$ cat config.mk
export PLATFORM = asap7
export DESIGN_NAME = sd_cmd_serializer
export DESIGN_NICKNAME = d
export VERILOG_FILES = /design/src/rtl/sd_cmd_serializer.sv
export SDC_FILE = /design/constraint.sdc
export NUM_CORES = 1
export LEC_CHECK = 0
export ABC_AREA = 0
export BUFFER_PORTS_ARGS = -buffer_cell BUFx4_ASAP7_75t_R
export CORE_MARGIN = 3
export CORE_UTILIZATION = 35
export CORNER = TC
export DETAILED_ROUTE_END_ITERATION = 8
export PLACE_DENSITY = 0.54
export SLEW_MARGIN = 0
export SYNTH_ARGS = -nofsm -noshare
export SYNTH_HDL_FRONTEND = slang
export SYNTH_SLANG_ARGS = --single-unit
$ cat constraint.sdc
# times in ps, capacitances in fF
create_clock -name clk -period 530 [get_ports clk]
set_input_delay 26.5 -clock clk [delete_from_list [all_inputs] [get_ports clk]]
set_output_delay 26.5 -clock clk [all_outputs]
set_load 2 [all_outputs]
$ cat src/rtl/sd_cmd_serializer.sv
// sd_cmd_serializer
//   Takes a 48-bit SD command packet from the packet former and shifts it out
//   MSB-first on the CMD line. It generates sdClk itself, optionally captures
//   the card's 48-bit response within an NCR window, and then holds the line
//   idle for the NCC gap before it accepts the next command.
//
//   Ports
//     clk, reset    system clock, asynchronous active-high reset
//     cmdPkt        command packet {start, dir, index, arg, crc7, end}
//     newCmdStrb    one-clk strobe, cmdPkt valid (ignored while busy)
//     respExpected  sampled with newCmdStrb, 1 = a 48-bit response follows
//     cmdIn         CMD line from the card
//     sdClk         SD card clock, free-running
//     cmdOut/cmdOe  CMD line drive value and output enable
//     busy          transaction in progress
//     cmdDoneStrb   one-clk pulse, last command bit sent
//     respPkt       captured response, start bit in bit 47
//     respStrb      one-clk pulse, respPkt updated
//     respTimeout   one-clk pulse, no start bit within RESP_TIMEOUT
//
//   Build option
//     SD_CMD_CRC7_GEN_EN  When defined, the block generates the CRC7 over
//                         bits 47:8 and sends it in place of cmdPkt[7:1].
//                         It also forces the end bit to 1.

module sd_cmd_serializer #(
    parameter int CLK_DIV      = 4,
    parameter int RESP_TIMEOUT = 64,
    parameter int NCC_CYCLES   = 8
) (
    input  logic        clk,
    input  logic        reset,
    input  logic [47:0] cmdPkt,
    input  logic        newCmdStrb,
    input  logic        respExpected,
    input  logic        cmdIn,
    output logic        sdClk,
    output logic        cmdOut,
    output logic        cmdOe,
    output logic        busy,
    output logic        cmdDoneStrb,
    output logic [47:0] respPkt,
    output logic        respStrb,
    output logic        respTimeout
);

    localparam int DW = $clog2(CLK_DIV);
    localparam int TW = $clog2(RESP_TIMEOUT + 1);
    localparam int NW = $clog2(NCC_CYCLES + 1);
    localparam logic [DW-1:0] DIV_LAST = DW'(CLK_DIV - 1);
    localparam logic [TW-1:0] TO_LAST  = TW'(RESP_TIMEOUT - 1);
    localparam logic [NW-1:0] NCC_LAST = NW'(NCC_CYCLES - 1);

    typedef enum logic [2:0] {S_IDLE, S_SEND, S_WAIT, S_RECV, S_NCC} state_t;

    state_t        state_q, state_d;
    logic [DW-1:0] div_q, div_d;
    logic          sdclk_q, sdclk_d;
    logic [47:0]   sh_q, sh_d;          // tx shifter, reused as the rx shifter
    logic          resp_exp_q, resp_exp_d;
    logic [5:0]    bit_cnt_q, bit_cnt_d;
    logic [TW-1:0] to_cnt_q, to_cnt_d;
    logic [NW-1:0] ncc_cnt_q, ncc_cnt_d;
    logic          cmd_out_q, cmd_out_d;
    logic          cmd_oe_q, cmd_oe_d;
    logic          busy_q, busy_d;
    logic          done_q, done_d;
    logic          resp_strb_q, resp_strb_d;
    logic          resp_to_q, resp_to_d;
    logic [47:0]   resp_pkt_q, resp_pkt_d;
`ifdef SD_CMD_CRC7_GEN_EN
    logic [6:0]    crc_q, crc_d;
`endif

    logic wrap, fall_ev, rise_ev, tx_bit;

    // The events are decoded one clk ahead. The flops they steer update on
    // the same edge that sdClk toggles.
    always_comb begin
        wrap    = (div_q == DIV_LAST);
        fall_ev = wrap & sdclk_q;
        rise_ev = wrap & ~sdclk_q;
    end

    // bit_cnt_q = number of bits already driven. The next bit is 47-bit_cnt_q.
    always_comb begin
        tx_bit = sh_q[47];
`ifdef SD_CMD_CRC7_GEN_EN
        if (bit_cnt_q == 6'd47)
            tx_bit = 1'b1;
        else if (bit_cnt_q >= 6'd40)
            tx_bit = crc_q[6];
`endif
    end

    always_comb begin
        div_d       = wrap ? '0 : div_q + 1'b1;
        sdclk_d     = wrap ? ~sdclk_q : sdclk_q;
        state_d     = state_q;
        sh_d        = sh_q;
        resp_exp_d  = resp_exp_q;
        bit_cnt_d   = bit_cnt_q;
        to_cnt_d    = to_cnt_q;
        ncc_cnt_d   = ncc_cnt_q;
        cmd_out_d   = cmd_out_q;
        cmd_oe_d    = cmd_oe_q;
        busy_d      = busy_q;
        done_d      = 1'b0;
        resp_strb_d = 1'b0;
        resp_to_d   = 1'b0;
        resp_pkt_d  = resp_pkt_q;
`ifdef SD_CMD_CRC7_GEN_EN
        crc_d       = crc_q;
`endif
        case (state_q)
            S_IDLE: begin
                if (newCmdStrb) begin
                    sh_d       = cmdPkt;
                    resp_exp_d = respExpected;
                    busy_d     = 1'b1;
                    bit_cnt_d  = '0;
                    to_cnt_d   = '0;
                    ncc_cnt_d  = '0;
`ifdef SD_CMD_CRC7_GEN_EN
                    crc_d      = '0;
`endif
                    state_d    = S_SEND;
                end
            end
            S_SEND: begin
                if (fall_ev) begin
                    if (bit_cnt_q == 6'd48) begin
                        // Bit 0 has been held a full period, so release the line.
                        cmd_oe_d  = 1'b0;
                        cmd_out_d = 1'b1;
                        done_d    = 1'b1;
                        bit_cnt_d = '0;
                        state_d   = resp_exp_q ? S_WAIT : S_NCC;
                    end else begin
                        cmd_oe_d  = 1'b1;
                        cmd_out_d = tx_bit;
                        sh_d      = {sh_q[46:0], 1'b0};
                        bit_cnt_d = bit_cnt_q + 6'd1;
`ifdef SD_CMD_CRC7_GEN_EN
                        if (bit_cnt_q < 6'd40)
                            crc_d = {crc_q[5:0], 1'b0} ^ ({7{sh_q[47] ^ crc_q[6]}} & 7'h09);
                        else if (bit_cnt_q < 6'd47)
                            crc_d = {crc_q[5:0], 1'b0};
`endif
                    end
                end
            end
            S_WAIT: begin
                if (rise_ev) begin
                    if (!cmdIn) begin
                        sh_d      = '0;     // start bit (0) occupies the LSB
                        bit_cnt_d = 6'd1;
                        state_d   = S_RECV;
                    end else if (to_cnt_q == TO_LAST) begin
                        resp_to_d = 1'b1;
                        state_d   = S_NCC;
                    end else begin
                        to_cnt_d  = to_cnt_q + 1'b1;
                    end
                end
            end
            S_RECV: begin
                if (rise_ev) begin
                    sh_d = {sh_q[46:0], cmdIn};
                    if (bit_cnt_q == 6'd47) begin
                        resp_pkt_d  = {sh_q[46:0], cmdIn};
                        resp_strb_d = 1'b1;
                        state_d     = S_NCC;
                    end else begin
                        bit_cnt_d   = bit_cnt_q + 6'd1;
                    end
                end
            end
            S_NCC: begin
                if (rise_ev) begin
                    if (ncc_cnt_q == NCC_LAST) begin
                        busy_d  = 1'b0;
                        state_d = S_IDLE;
                    end else begin
                        ncc_cnt_d = ncc_cnt_q + 1'b1;
                    end
                end
            end
            default: state_d = S_IDLE;
        endcase
    end

    always_ff @(posedge clk or posedge reset) begin
        if (reset) begin
            state_q     <= S_IDLE;
            div_q       <= '0;
            sdclk_q     <= 1'b0;
            sh_q        <= '0;
            resp_exp_q  <= 1'b0;
            bit_cnt_q   <= '0;
            to_cnt_q    <= '0;
            ncc_cnt_q   <= '0;
            cmd_out_q   <= 1'b1;
            cmd_oe_q    <= 1'b0;
            busy_q      <= 1'b0;
            done_q      <= 1'b0;
            resp_strb_q <= 1'b0;
            resp_to_q   <= 1'b0;
            resp_pkt_q  <= '0;
`ifdef SD_CMD_CRC7_GEN_EN
            crc_q       <= '0;
`endif
        end else begin
            state_q     <= state_d;
            div_q       <= div_d;
            sdclk_q     <= sdclk_d;
            sh_q        <= sh_d;
            resp_exp_q  <= resp_exp_d;
            bit_cnt_q   <= bit_cnt_d;
            to_cnt_q    <= to_cnt_d;
            ncc_cnt_q   <= ncc_cnt_d;
            cmd_out_q   <= cmd_out_d;
            cmd_oe_q    <= cmd_oe_d;
            busy_q      <= busy_d;
            done_q      <= done_d;
            resp_strb_q <= resp_strb_d;
            resp_to_q   <= resp_to_d;
            resp_pkt_q  <= resp_pkt_d;
`ifdef SD_CMD_CRC7_GEN_EN
            crc_q       <= crc_d;
`endif
        end
    end

    assign sdClk       = sdclk_q;
    assign cmdOut      = cmd_out_q;
    assign cmdOe       = cmd_oe_q;
    assign busy        = busy_q;
    assign cmdDoneStrb = done_q;
    assign respPkt     = resp_pkt_q;
    assign respStrb    = resp_strb_q;
    assign respTimeout = resp_to_q;

endmodule
# Word-level counts from Yosys, hierarchy flattened
# Cells that the tools add are included.
# Widths: inputs -> output; s select.
# totals
ff_bits,126
output_inout_bits,55
wordCells,112
# classes
n_addsub,4
n_eq_ne,24
muxes,53
bitwise_logic,3
n_reduce_logical,13
# op_table
operator,count
$mux 48,6
$pmux 48 s4,1
$mux 6,7
$mux 3,11
$mux 7,4
$ne 2x2->1 const B,14
$pmux 6 s4,1
$mux 1,15
$pmux 3 s5,1
$pmux 7 s2,1
$reduce_and 7->1,2
$eq 6x6->1 const B,2
$mux 4,3
$reduce_and 9->1,1
$pmux 4 s2,1
$reduce_and 4->1,2
$add 7x1->7 const B,1
$eq 7x6->1 const B,1
$add 6x1->6 const B,1
$eq 3x2->1 const B,2
$reduce_and 5->1,1
$add 4x1->4 const B,1
$eq 4x3->1 const B,1
$reduce_and 2->1,2
13 further kinds,15

# Longest topological paths before layout
# Gate-level depths: netlist of the first run.
# depth
ltp_word,5
ltp_mapped,10

# Worst setup path before layout of the first run
# No wires, ideal clock.
# synth_path
path_type,register to register
from,reg div_q[0]
to,reg sh_q[28]
arrival_time_ps,319.3
required_ps,521.6
slack_ps,202.4
path_stages_with_launch,10
n_path_buf,3
path_cell_list,DFFASRHQNx1 > NOR2x1 > AOI211x1 > OR5x1 > BUFx6f > OR2x6 > BUFx12f > BUFx12f > AO221x1 > OA21x2
# synth_between
elab_chain_len,4
word_cells_on_any_way,7
cone_classes,eq/ne: 4; bitwise: 2; reduce/logical: 1
# synth_rtl
element,line,source
"start, declared",57,"logic [DW-1:0] div_q, div_d;"
"start signal, assigned",215,div_q <= div_d;
$eq 2x2->1 *,80,wrap = (div_q == DIV_LAST);
"$and 1x1->1, on equally long branches","82, 81",
$ne 2x2->1 (no line),--,
$reduce_and 7->1 (no line) *,--,
"end signal, assigned",198,sh_q <= '0;
"end signal, assigned",217,sh_q <= sh_d;
"end, declared",59,"logic [47:0] sh_q, sh_d;"
# Every way passes the cells marked *; elsewhere a longest branch is shown, timed or not.
# A chain may end at the register's enable or synchronous reset.

# Worst setup path in the final report of the first run
# layout_path
from,reg state_q[2]
to,reg sh_q[9]
# layout_between
elab_chain_len,3
word_cells_on_any_way,13
cone_classes,eq/ne: 9; mux: 1; reduce/logical: 3
# layout_rtl
element,line,source
"start, declared",56,"state_t state_q, state_d;"
"start signal, assigned",214,state_q <= state_d;
$eq 3x2->1 (tied with other cells),115,case (state_q)
$reduce_bool 4->1 (no line) or $ne 2x2->1 (tied branches),--,
$reduce_and 7->1 (no line),--,
# Several ways; a longest one is shown, not always the timed one.

==> impl_metrics.env, run 1 <==
export IMPL_viasPerCell=6.63
export IMPL_m4_length_um=193
export IMPL_drtIter0Drc=204
export IMPL_synth_top_area_share_pct=51.6
export IMPL_hp_class="primary input to flip-flop"
export IMPL_required_ps=605
export IMPL_finalSetupViolCount=0
export IMPL_critPathCaptureType="flip-flop"
export IMPL_floorplan_initialDensity_pct=35.8
export IMPL_ys_warn_count=1
export IMPL_wirelength_um=2280
export IMPL_cts_buffers=17
export IMPL_num_io_pins=108
export IMPL_clkTransAtPathRegs_ps=16
export IMPL_fp_dieH_um=22.3
export IMPL_cts_resized=0
export IMPL_arrival_ps=520
export IMPL_hpwl_um=1620
export IMPL_r2r_end="sh_q[9]"
export IMPL_fin_nets=956
export IMPL_max_vdd_ir_drop_mv=4.49
export IMPL_core_region_area_um2=258
export IMPL_cts_max_level=4
export IMPL_wl_per_cell_um=2.20
export IMPL_tns_ps=0
export IMPL_slew_headroom_pct=37.0
export IMPL_synthFlopType="DFFASRHQNx1"
export IMPL_final_cell_mix="INVx1, DFFASRHQNx1, TIEHIx1, BUFx4, OA21x2"
export IMPL_critPathMaxFanout=47
export IMPL_finalClockSkew_ps=5.19
export IMPL_status="finished clean"
export IMPL_r2r_start="state_q[2]"
export IMPL_crit_path_end="sh_q[9]"
export IMPL_wl_m2_um=900
export IMPL_syn_to_final_growth_pct=27.7
export IMPL_antenna_left=0
export IMPL_grt_pass1_vias=6435
export IMPL_syn_avg_cell_area_um2=0.147
export IMPL_clockBufferDepth=2
export IMPL_power_density_nw_per_um2=9790
export IMPL_cts_setup_buffers=0
export IMPL_criticalPathCategory="flip-flop to flip-flop"
export IMPL_p_leak_nw=91.0
export IMPL_ys_ff_latch=126
export IMPL_grt_usage_pct=5.45
export IMPL_gr_total_overflow=0
export IMPL_vias=6851
export IMPL_async_flop_share_pct=100
export IMPL_die_w_um=22.3
export IMPL_globalplace_congestion=0.527
export IMPL_clock_latency_ps=85
export IMPL_max_cap_viol_count=0
export IMPL_hold_slack_ps=5.28
export IMPL_grt_start_max_net_pins=55
export IMPL_r2r_setup_slack_ps=85
export IMPL_startpoint_type="flip-flop"
export IMPL_route_m3_wl_um=1060
export IMPL_layout_drive_gt1_share_pct=36.2
export IMPL_drt_pass1_iterations=4
export IMPL_worst_pin_slew_ps=202
export IMPL_drc=0
export IMPL_reg2regPathDepth=6
export IMPL_nFillCells=1361
export IMPL_rsz0062_at_grt="no"
export IMPL_netlist_area_um2=92.5
export IMPL_fmax_mhz=2250
export IMPL_layout_min_cycle_time_ps=445
export IMPL_cp_startpoint="state_q[2]"
export IMPL_final_max_slew_viol_count=0
export IMPL_cts_root_buf="BUFx4"
export IMPL_synthTopCellsByArea="DFFASRHQNx1, OA21x2, AO221x1"
export IMPL_rows=59
export IMPL_port_buffer_count=107
export IMPL_hold_violations=0
export IMPL_synth_top_area_cell="DFFASRHQNx1"
export IMPL_clock_sinks=126
export IMPL_dieArea_um2=495
export IMPL_synth_cell_types=33
export IMPL_grt_pass1_wl_um=3500
export IMPL_syn_inst=631
export IMPL_yosysSeqAreaShare_pct=51.6
export IMPL_n_antenna_cell=0
export IMPL_period_share_pct=83.9
export IMPL_cts_tree="done"
==> worst min path at each step <==
stage	slack, ps	cells after the start	end	startpoint
floorplan	49	2	busy	newCmdStrb
global placement	55	0	div_q[0]	div_q[0]
finish	5	4	sh_q[42]	cmdPkt[42]
global route	0.07	4	sh_q[22]	cmdPkt[22]
detailed placement	57	0	div_q[0]	div_q[0]
CTS	1	4	sh_q[22]	cmdPkt[22]
==> power by group <==
part / switching (mW) / internal, mW / leakage [nW]
Combinational: 0.269 / 0.244 / 63.9
Clock: 0.124 / 0.158 / 6.84
Sequential: 0.0361 / 0.326 / 20.2
Total: 0.429 / 0.728 / 91.0
==> routing by layer <==
metal	vias to the layer above	global-route usage [%]	part of all wire, %
M4	80	2.12	8.5
M7	-	0	0
M5	2	2.23	5.4
M3	325	10.3	47
M1	2572	-	-
M2	3872	12.0	40
M6	0	0	0
==> metrics by stage <==
stage | total power, mW | setup WS, ps | instance area (um2) | util (%) | cells
after floorplan | 0.851 | 23.8 | 97.9 | - | 756
after global placement | 0.866 | 117 | 109 | 42.3 | 949
after detailed placement | 0.871 | 113 | 109 | 42.3 | 949
after CTS | 1.16 | 110 | 118 | 45.8 | 1034
after global routing | 1.20 | 74.5 | 118 | 45.8 | 1034
final | 1.16 | 85.3 | 118 | 45.8 | 1034
==> critical path: stages, from the launching register on <==
cell and delay, ps:
DFFASRHQNx1 102, INVx1 71, AOI211x1 27, OR5x1 82
OR2x6 53, AO221x1 49, OA21x2 19
==> cell type report <==
type                    instances  area [um2]  area share, %
clock inverters                12        1.24           1.05
clock buffers                  20        3.82           3.23
multi-input cells             334        35.1           29.7
repair buffers                170        15.7           13.3
tie cells                     126        5.51           4.66
inverters                     128        5.64           4.78
flip-flops and latches        126        47.8           40.4
well taps                     118        3.44           2.91
==> timing repair <==
item                                    CTS  global route
hold buffers                             53             0
hold endpoints to repair                103             0
endpoints found under the setup margin    0             0
==> flip-flops by register name, indices dropped and copies added (netlist names), 2 cells and up <==
name / count
respPkt: 48
sh_q: 48
to_cnt_q: 7
state_q: 3
ncc_cnt_q: 4
bit_cnt_q: 6
div_q: 2
==> kinds of logic after synthesis <==
kind of cell           Yosys count  share of synthesized area, %
AO/OA/AOI/OAI                  248                          29.2
XOR/XNOR                         2                         0.347
buffers and inverters          170                          10.4
flip-flops                     126                          51.6
other                            1                        0.0473
AND/OR/NAND/NOR                 84                          8.40
==> Yosys cell counts, types with 3 or more instances <==
cell type / n
DFFASRHQNx1: 126
OAI22x1: 3
AOI21x1: 6
OA21x2: 105
OR3x1: 10
NAND2x1: 14
AO221x1: 47
OA211x2: 5
AND4x1: 6
OR2x2: 3
BUFx12f: 4
OR4x1: 3
AND2x2: 10
AND3x1: 15
BUFx2: 34
AO21x1: 73
OAI21x1: 3
INVx1: 127
OR5x1: 4
NOR2x1: 15
No activity file was read; power rests on OpenSTA's default activity.
==> run 2: changes to the inputs <==
- clock period: 530 -> 430 ps (I/O delays scaled with it)
==> run 2 against run 1 <==
Net effect: die area did not move; total power is 25% higher; final cell count increased by 3.4%; sequential power increased by 23%; non-clock buffer count is 35 higher; setup slack got worse by 37 ps; via count up 3.7%; flip-flop and latch count is the same; critical endpoint is now sh_q[47]; largest cell class unchanged.
==> impl_metrics.env, run 2 (synthesized netlist as in run 1, its figures left out) <==
export IMPL_status="finished clean"
export IMPL_clock_latency_ps=84
export IMPL_syn_to_final_growth_pct=30.8
export IMPL_fp_dieH_um=22.3
export IMPL_viasPerCell=6.64
export IMPL_clockBufferDepth=2
export IMPL_p_sw_share_pct=36.8
export IMPL_cts_max_level=4
export IMPL_max_vdd_ir_drop_mv=4.02
export IMPL_port_buffer_count=107
export IMPL_cts_setup_buffers=0
export IMPL_grt_start_max_net_pins=56
export IMPL_fin_area_um2=121
export IMPL_dieArea_um2=495
export IMPL_final_max_slew_viol_count=0
export IMPL_clock_sinks=126
export IMPL_power_density_nw_per_um2=11900
export IMPL_layout_min_cycle_time_ps=382
export IMPL_gr_total_overflow=0
export IMPL_globalplace_congestion=0.525
export IMPL_power_frac_comb_pct=44.5
export IMPL_core_region_area_um2=258
export IMPL_hpwl_um=1620
export IMPL_seq_power_share_pct=30.7
export IMPL_switchingPower_mw=0.531
export IMPL_clkPwrFrac_pct=24.8
export IMPL_arrival_ps=456
export IMPL_r2r_start="state_q[0]"
export IMPL_num_io_pins=108
export IMPL_drc=0
export IMPL_fin_nets=991
export IMPL_worst_pin_slew_ps=169
export IMPL_n_antenna_cell=0
export IMPL_rsz0062_at_grt="no"
export IMPL_finalSetupViolCount=0
export IMPL_criticalPathCategory="flip-flop to flip-flop"
export IMPL_intPower_mw=0.911
export IMPL_power_mw=1.44
export IMPL_max_cap_viol_count=0
export IMPL_startpoint_type="flip-flop"
export IMPL_dpl_instance_area_um2=110
export IMPL_cts_resized=0
export IMPL_fmax_mhz=2620
export IMPL_hold_violations=0
export IMPL_clkTransAtPathRegs_ps=16
export IMPL_hold_buffers=65
export IMPL_drtIter0Drc=289
export IMPL_drt_pass1_iterations=4
export IMPL_grt_pass1_vias=6289
export IMPL_hp_class="primary input to flip-flop"
export IMPL_floorplan_initialDensity_pct=35.8
export IMPL_grt_pass1_wl_um=3530
export IMPL_path_cells="INVx2, AND4x1, OR5x1, OR2x6, AO221x1, OA21x2"
export IMPL_cp_slowest_stage_delay_ps=96
export IMPL_required_ps=504
export IMPL_cts_root_buf="BUFx4"
export IMPL_cp_startpoint="state_q[0]"
export IMPL_wirelength_um=2350
export IMPL_nFillCells=1353
export IMPL_p_leak_nw=94.1
export IMPL_rows=59
export IMPL_cts_buffers=17
export IMPL_critPathCaptureType="flip-flop"
export IMPL_layout_drive_gt1_share_pct=38.6
export IMPL_reg2regPathDepth=6
export IMPL_cts_tree="done"
export IMPL_wl_per_cell_um=2.20
export IMPL_slew_headroom_pct=47.3
export IMPL_r2r_end="sh_q[47]"
export IMPL_tns_ps=0
export IMPL_finalClockSkew_ps=5.35
export IMPL_final_cell_mix="INVx1, DFFASRHQNx1, TIEHIx1, BUFx4, OA21x2"
export IMPL_r2r_setup_slack_ps=48
export IMPL_slowest_stage="DFFASRHQNx1"
export IMPL_vias=7102
export IMPL_die_w_um=22.3
export IMPL_grt_usage_pct=5.52
export IMPL_crit_path_end="sh_q[47]"
export IMPL_period_share_pct=88.7
export IMPL_critPathMaxFanout=47
export IMPL_antenna_left=0
==> run 2: layout make-up <==
class / count / area (um2) / area share (%)
repair buffers: 205 / 18.4 / 15.2
clock buffers: 21 / 3.99 / 3.30
inverters: 128 / 5.64 / 4.66
well taps: 118 / 3.44 / 2.84
multi-input cells: 334 / 35.1 / 29.0
tie cells: 126 / 5.51 / 4.55
flip-flops and latches: 126 / 47.8 / 39.5
clock inverters: 11 / 1.21 / 1.00
==> run 2: worst max-delay path: cells and delay by family (launching register included) <==
family | cells | cell delay (ps)
AOI/OAI and AO/OA | 2 | 64
DFF | 1 | 96
buffers and inverters | 1 | 36
and+or+nand+nor | 3 | 157
==> run 2: power by group through the flow <==
| stage | logic [mW] | clock network, mW | registers [mW] |
|---|---|---|---|
| after floorplan | 0.610 | 0 | 0.438 |
| after global routing | 0.673 | 0.373 | 0.448 |
| final | 0.642 | 0.357 | 0.444 |
| after global placement | 0.621 | 0 | 0.449 |
| after detailed placement | 0.627 | 0 | 0.450 |
| after CTS | 0.639 | 0.362 | 0.444 |
==> run 2: metrics by stage <==
step	util, %	setup slack, ps	std cells	hold slack (ps)
floorplan	-	102	756	44.3
global placement	42.5	75.8	952	55.3
detailed placement	42.5	67.5	952	55.8
CTS	46.3	61.6	1049	0.116
global route	46.9	39.4	1069	0.359
finish	46.9	48.4	1069	3.22
==> run 2: worst min-delay path by stage <==
stage | start | end | slack [ps] | depth (start not counted)
final | cmdPkt[17] | sh_q[17] | 3 | 4
after global routing | cmdPkt[39] | sh_q[39] | 0.4 | 4
after CTS | cmdPkt[10] | sh_q[10] | 0.1 | 4
after detailed placement | div_q[0] | div_q[0] | 56 | 0
after global placement | div_q[0] | div_q[0] | 55 | 0
after floorplan | newCmdStrb | busy | 44 | 2
==> run 2: routing by layer <==
metal,up-vias,part of all wire (%),wire (um),track usage (%)
M1,2642,-,-,-
M2,3986,40,944,12.8
M3,391,45,1060,10.2
M4,81,9.1,213,1.89
M5,2,5.5,128,2.25
M6,0,0,0,0
M7,-,0,0,0
==> run 3: changes to the inputs <==
- PLACE_DENSITY: 0.54 -> 0.65
==> run 3 against run 2 <==
Net effect: clock power rose by 3%; clock skew fell by 0.65 ps; critical path depth rose by 1; critical path type unchanged; critical endpoint is now respPkt[16]; largest cell class unchanged.
==> impl_metrics.env, run 3 (synthesized netlist as in run 1, its figures left out) <==
export IMPL_post_route_util_pct=46.9
export IMPL_power_density_nw_per_um2=11900
export IMPL_port_buffer_count=107
export IMPL_cts_root_buf="BUFx4"
export IMPL_grt_usage_pct=5.33
export IMPL_viasPerCell=6.63
export IMPL_max_cap_viol_count=0
export IMPL_tns_ps=0
export IMPL_wirelength_um=2240
export IMPL_grt_pass1_vias=6207
export IMPL_final_cell_mix="INVx1, DFFASRHQNx1, TIEHIx1, BUFx4, OA21x2"
export IMPL_route_m3_wl_um=1000
export IMPL_drtIter0Drc=189
export IMPL_ff_latch_area_um2=47.8
export IMPL_period_share_pct=84.9
export IMPL_dpl_instance_area_um2=110
export IMPL_drc=0
export IMPL_grt_pass1_wl_um=3410
export IMPL_antenna_left=0
export IMPL_power_mw=1.44
export IMPL_m4_usage_pct=2.09
export IMPL_worst_pin_slew_ps=164
export IMPL_hold_violations=0
export IMPL_cts_max_level=4
export IMPL_criticalPathCategory="flip-flop to flip-flop"
export IMPL_dieArea_um2=495
export IMPL_arrival_ps=428
export IMPL_die_w_um=22.3
export IMPL_core_region_area_um2=258
export IMPL_seq_power_share_pct=30.1
export IMPL_fin_nets=992
export IMPL_fmax_mhz=2740
export IMPL_rows=59
export IMPL_intPower_mw=0.921
export IMPL_critPathCaptureType="flip-flop"
export IMPL_grt_start_max_net_pins=62
export IMPL_nFillCells=1303
export IMPL_cts_tree="done"
export IMPL_whs_path_depth=4
export IMPL_gr_total_overflow=0
export IMPL_clock_sinks=126
export IMPL_switchingPower_mw=0.520
export IMPL_p_sw_share_pct=36.1
export IMPL_min_to="sh_q[38]"
export IMPL_multi_input_area_um2=35.1
export IMPL_min_delay_start="cmdPkt[38]"
export IMPL_hold_slack_ps=3.92
export IMPL_layout_drive_gt1_share_pct=38.7
export IMPL_globalplace_congestion=0.511
export IMPL_fp_dieH_um=22.3
export IMPL_clockBufferDepth=2
export IMPL_power_frac_comb_pct=44.4
export IMPL_drt_pass1_iterations=4
export IMPL_busiest_layer="M2"
export IMPL_n_antenna_cell=0
export IMPL_cts_buffers=17
export IMPL_slew_headroom_pct=48.6
export IMPL_rsz0062_at_grt="no"
export IMPL_syn_to_final_growth_pct=31.0
export IMPL_p_leak_nw=94.7
export IMPL_critPathMaxFanout=49
export IMPL_wl_m2_um=893
export IMPL_vias=7098
export IMPL_m3_usage_pct=9.57
export IMPL_clock_latency_ps=83
export IMPL_hpwl_um=1590
export IMPL_cts_resized=0
export IMPL_layout_min_cycle_time_ps=365
export IMPL_r2r_start="state_q[2]"
export IMPL_reg2regPathDepth=7
export IMPL_finalClockSkew_ps=4.70
export IMPL_clkPwrFrac_pct=25.5
export IMPL_floorplan_initialDensity_pct=35.8
export IMPL_clkTransAtPathRegs_ps=15
export IMPL_r2r_end="respPkt[16]"
export IMPL_final_max_slew_viol_count=0
export IMPL_fin_area_um2=121
export IMPL_status="finished clean"
export IMPL_startpoint_type="flip-flop"
export IMPL_wl_per_cell_um=2.10
export IMPL_required_ps=493
export IMPL_num_io_pins=108
export IMPL_finalSetupViolCount=0
export IMPL_r2r_setup_slack_ps=65
export IMPL_max_vdd_ir_drop_mv=3.63
export IMPL_use_m2_pct=12.4
export IMPL_m4_length_um=230
export IMPL_hp_class="primary input to flip-flop"
[run 3: repair_timing]
item,in CTS,in global routing
endpoints found under the hold margin,97,24
hold buffers,60,24
setup buffers,0,0
[run 3: metrics by stage]
step / std cells / setup slack [ps]
finish: 1070 / 64.7
global route: 1070 / 50.2
CTS: 1046 / 67.5
detailed placement: 954 / 72.4
global placement: 954 / 77.8
floorplan: 756 / 102
[run 3: power groups by stage]
stage          Combinational (mW)  Clock [mW]  Sequential (mW)
2_1_floorplan               0.610           0            0.438
3_3_place_gp                0.623           0            0.440
3_5_place_dp                0.627           0            0.441
4_1_cts                     0.638       0.372            0.435
5_1_grt                     0.676       0.384            0.438
6_report                    0.640       0.367            0.434
[run 3: worst max path at each step]
stage	depth (start not counted)	slack, ps	startpoint	endpoint
2_1_floorplan	9	102	div_q[0]	sh_q[28]
3_3_place_gp	6	78	div_q[0]	sh_q[18]
3_5_place_dp	6	72	div_q[0]	sh_q[37]
4_1_cts	6	68	div_q[0]	sh_q[24]
5_1_grt	6	50	div_q[0]	sh_q[24]
6_report	7	65	state_q[2]	respPkt[16]
[run 3: worst max-delay path: stages, from the launching register on]
cell and delay [ps]:
DFFASRHQNx1 85, INVx1 27, BUFx3 32, OR3x1 26
NOR2x1 28, NAND2x1 17, BUFx3 51, OA21x2 45
[run 3: cell type report]
cell class | count | share of cell area, %
clock buffers | 22 | 3.49
clock inverters | 10 | 0.770
inverters | 128 | 4.66
multi-input cells | 334 | 29.0
flip-flops and latches | 126 | 39.4
well taps | 118 | 2.84
tie cells | 126 | 4.55
repair buffers | 206 | 15.3
[run 3: per-layer routing]
layer	vias up	share of wire, %
M7	-	0
M2	3988	40
M1	2644	-
M4	78	10
M3	388	45
M5	0	5.3
M6	0	0
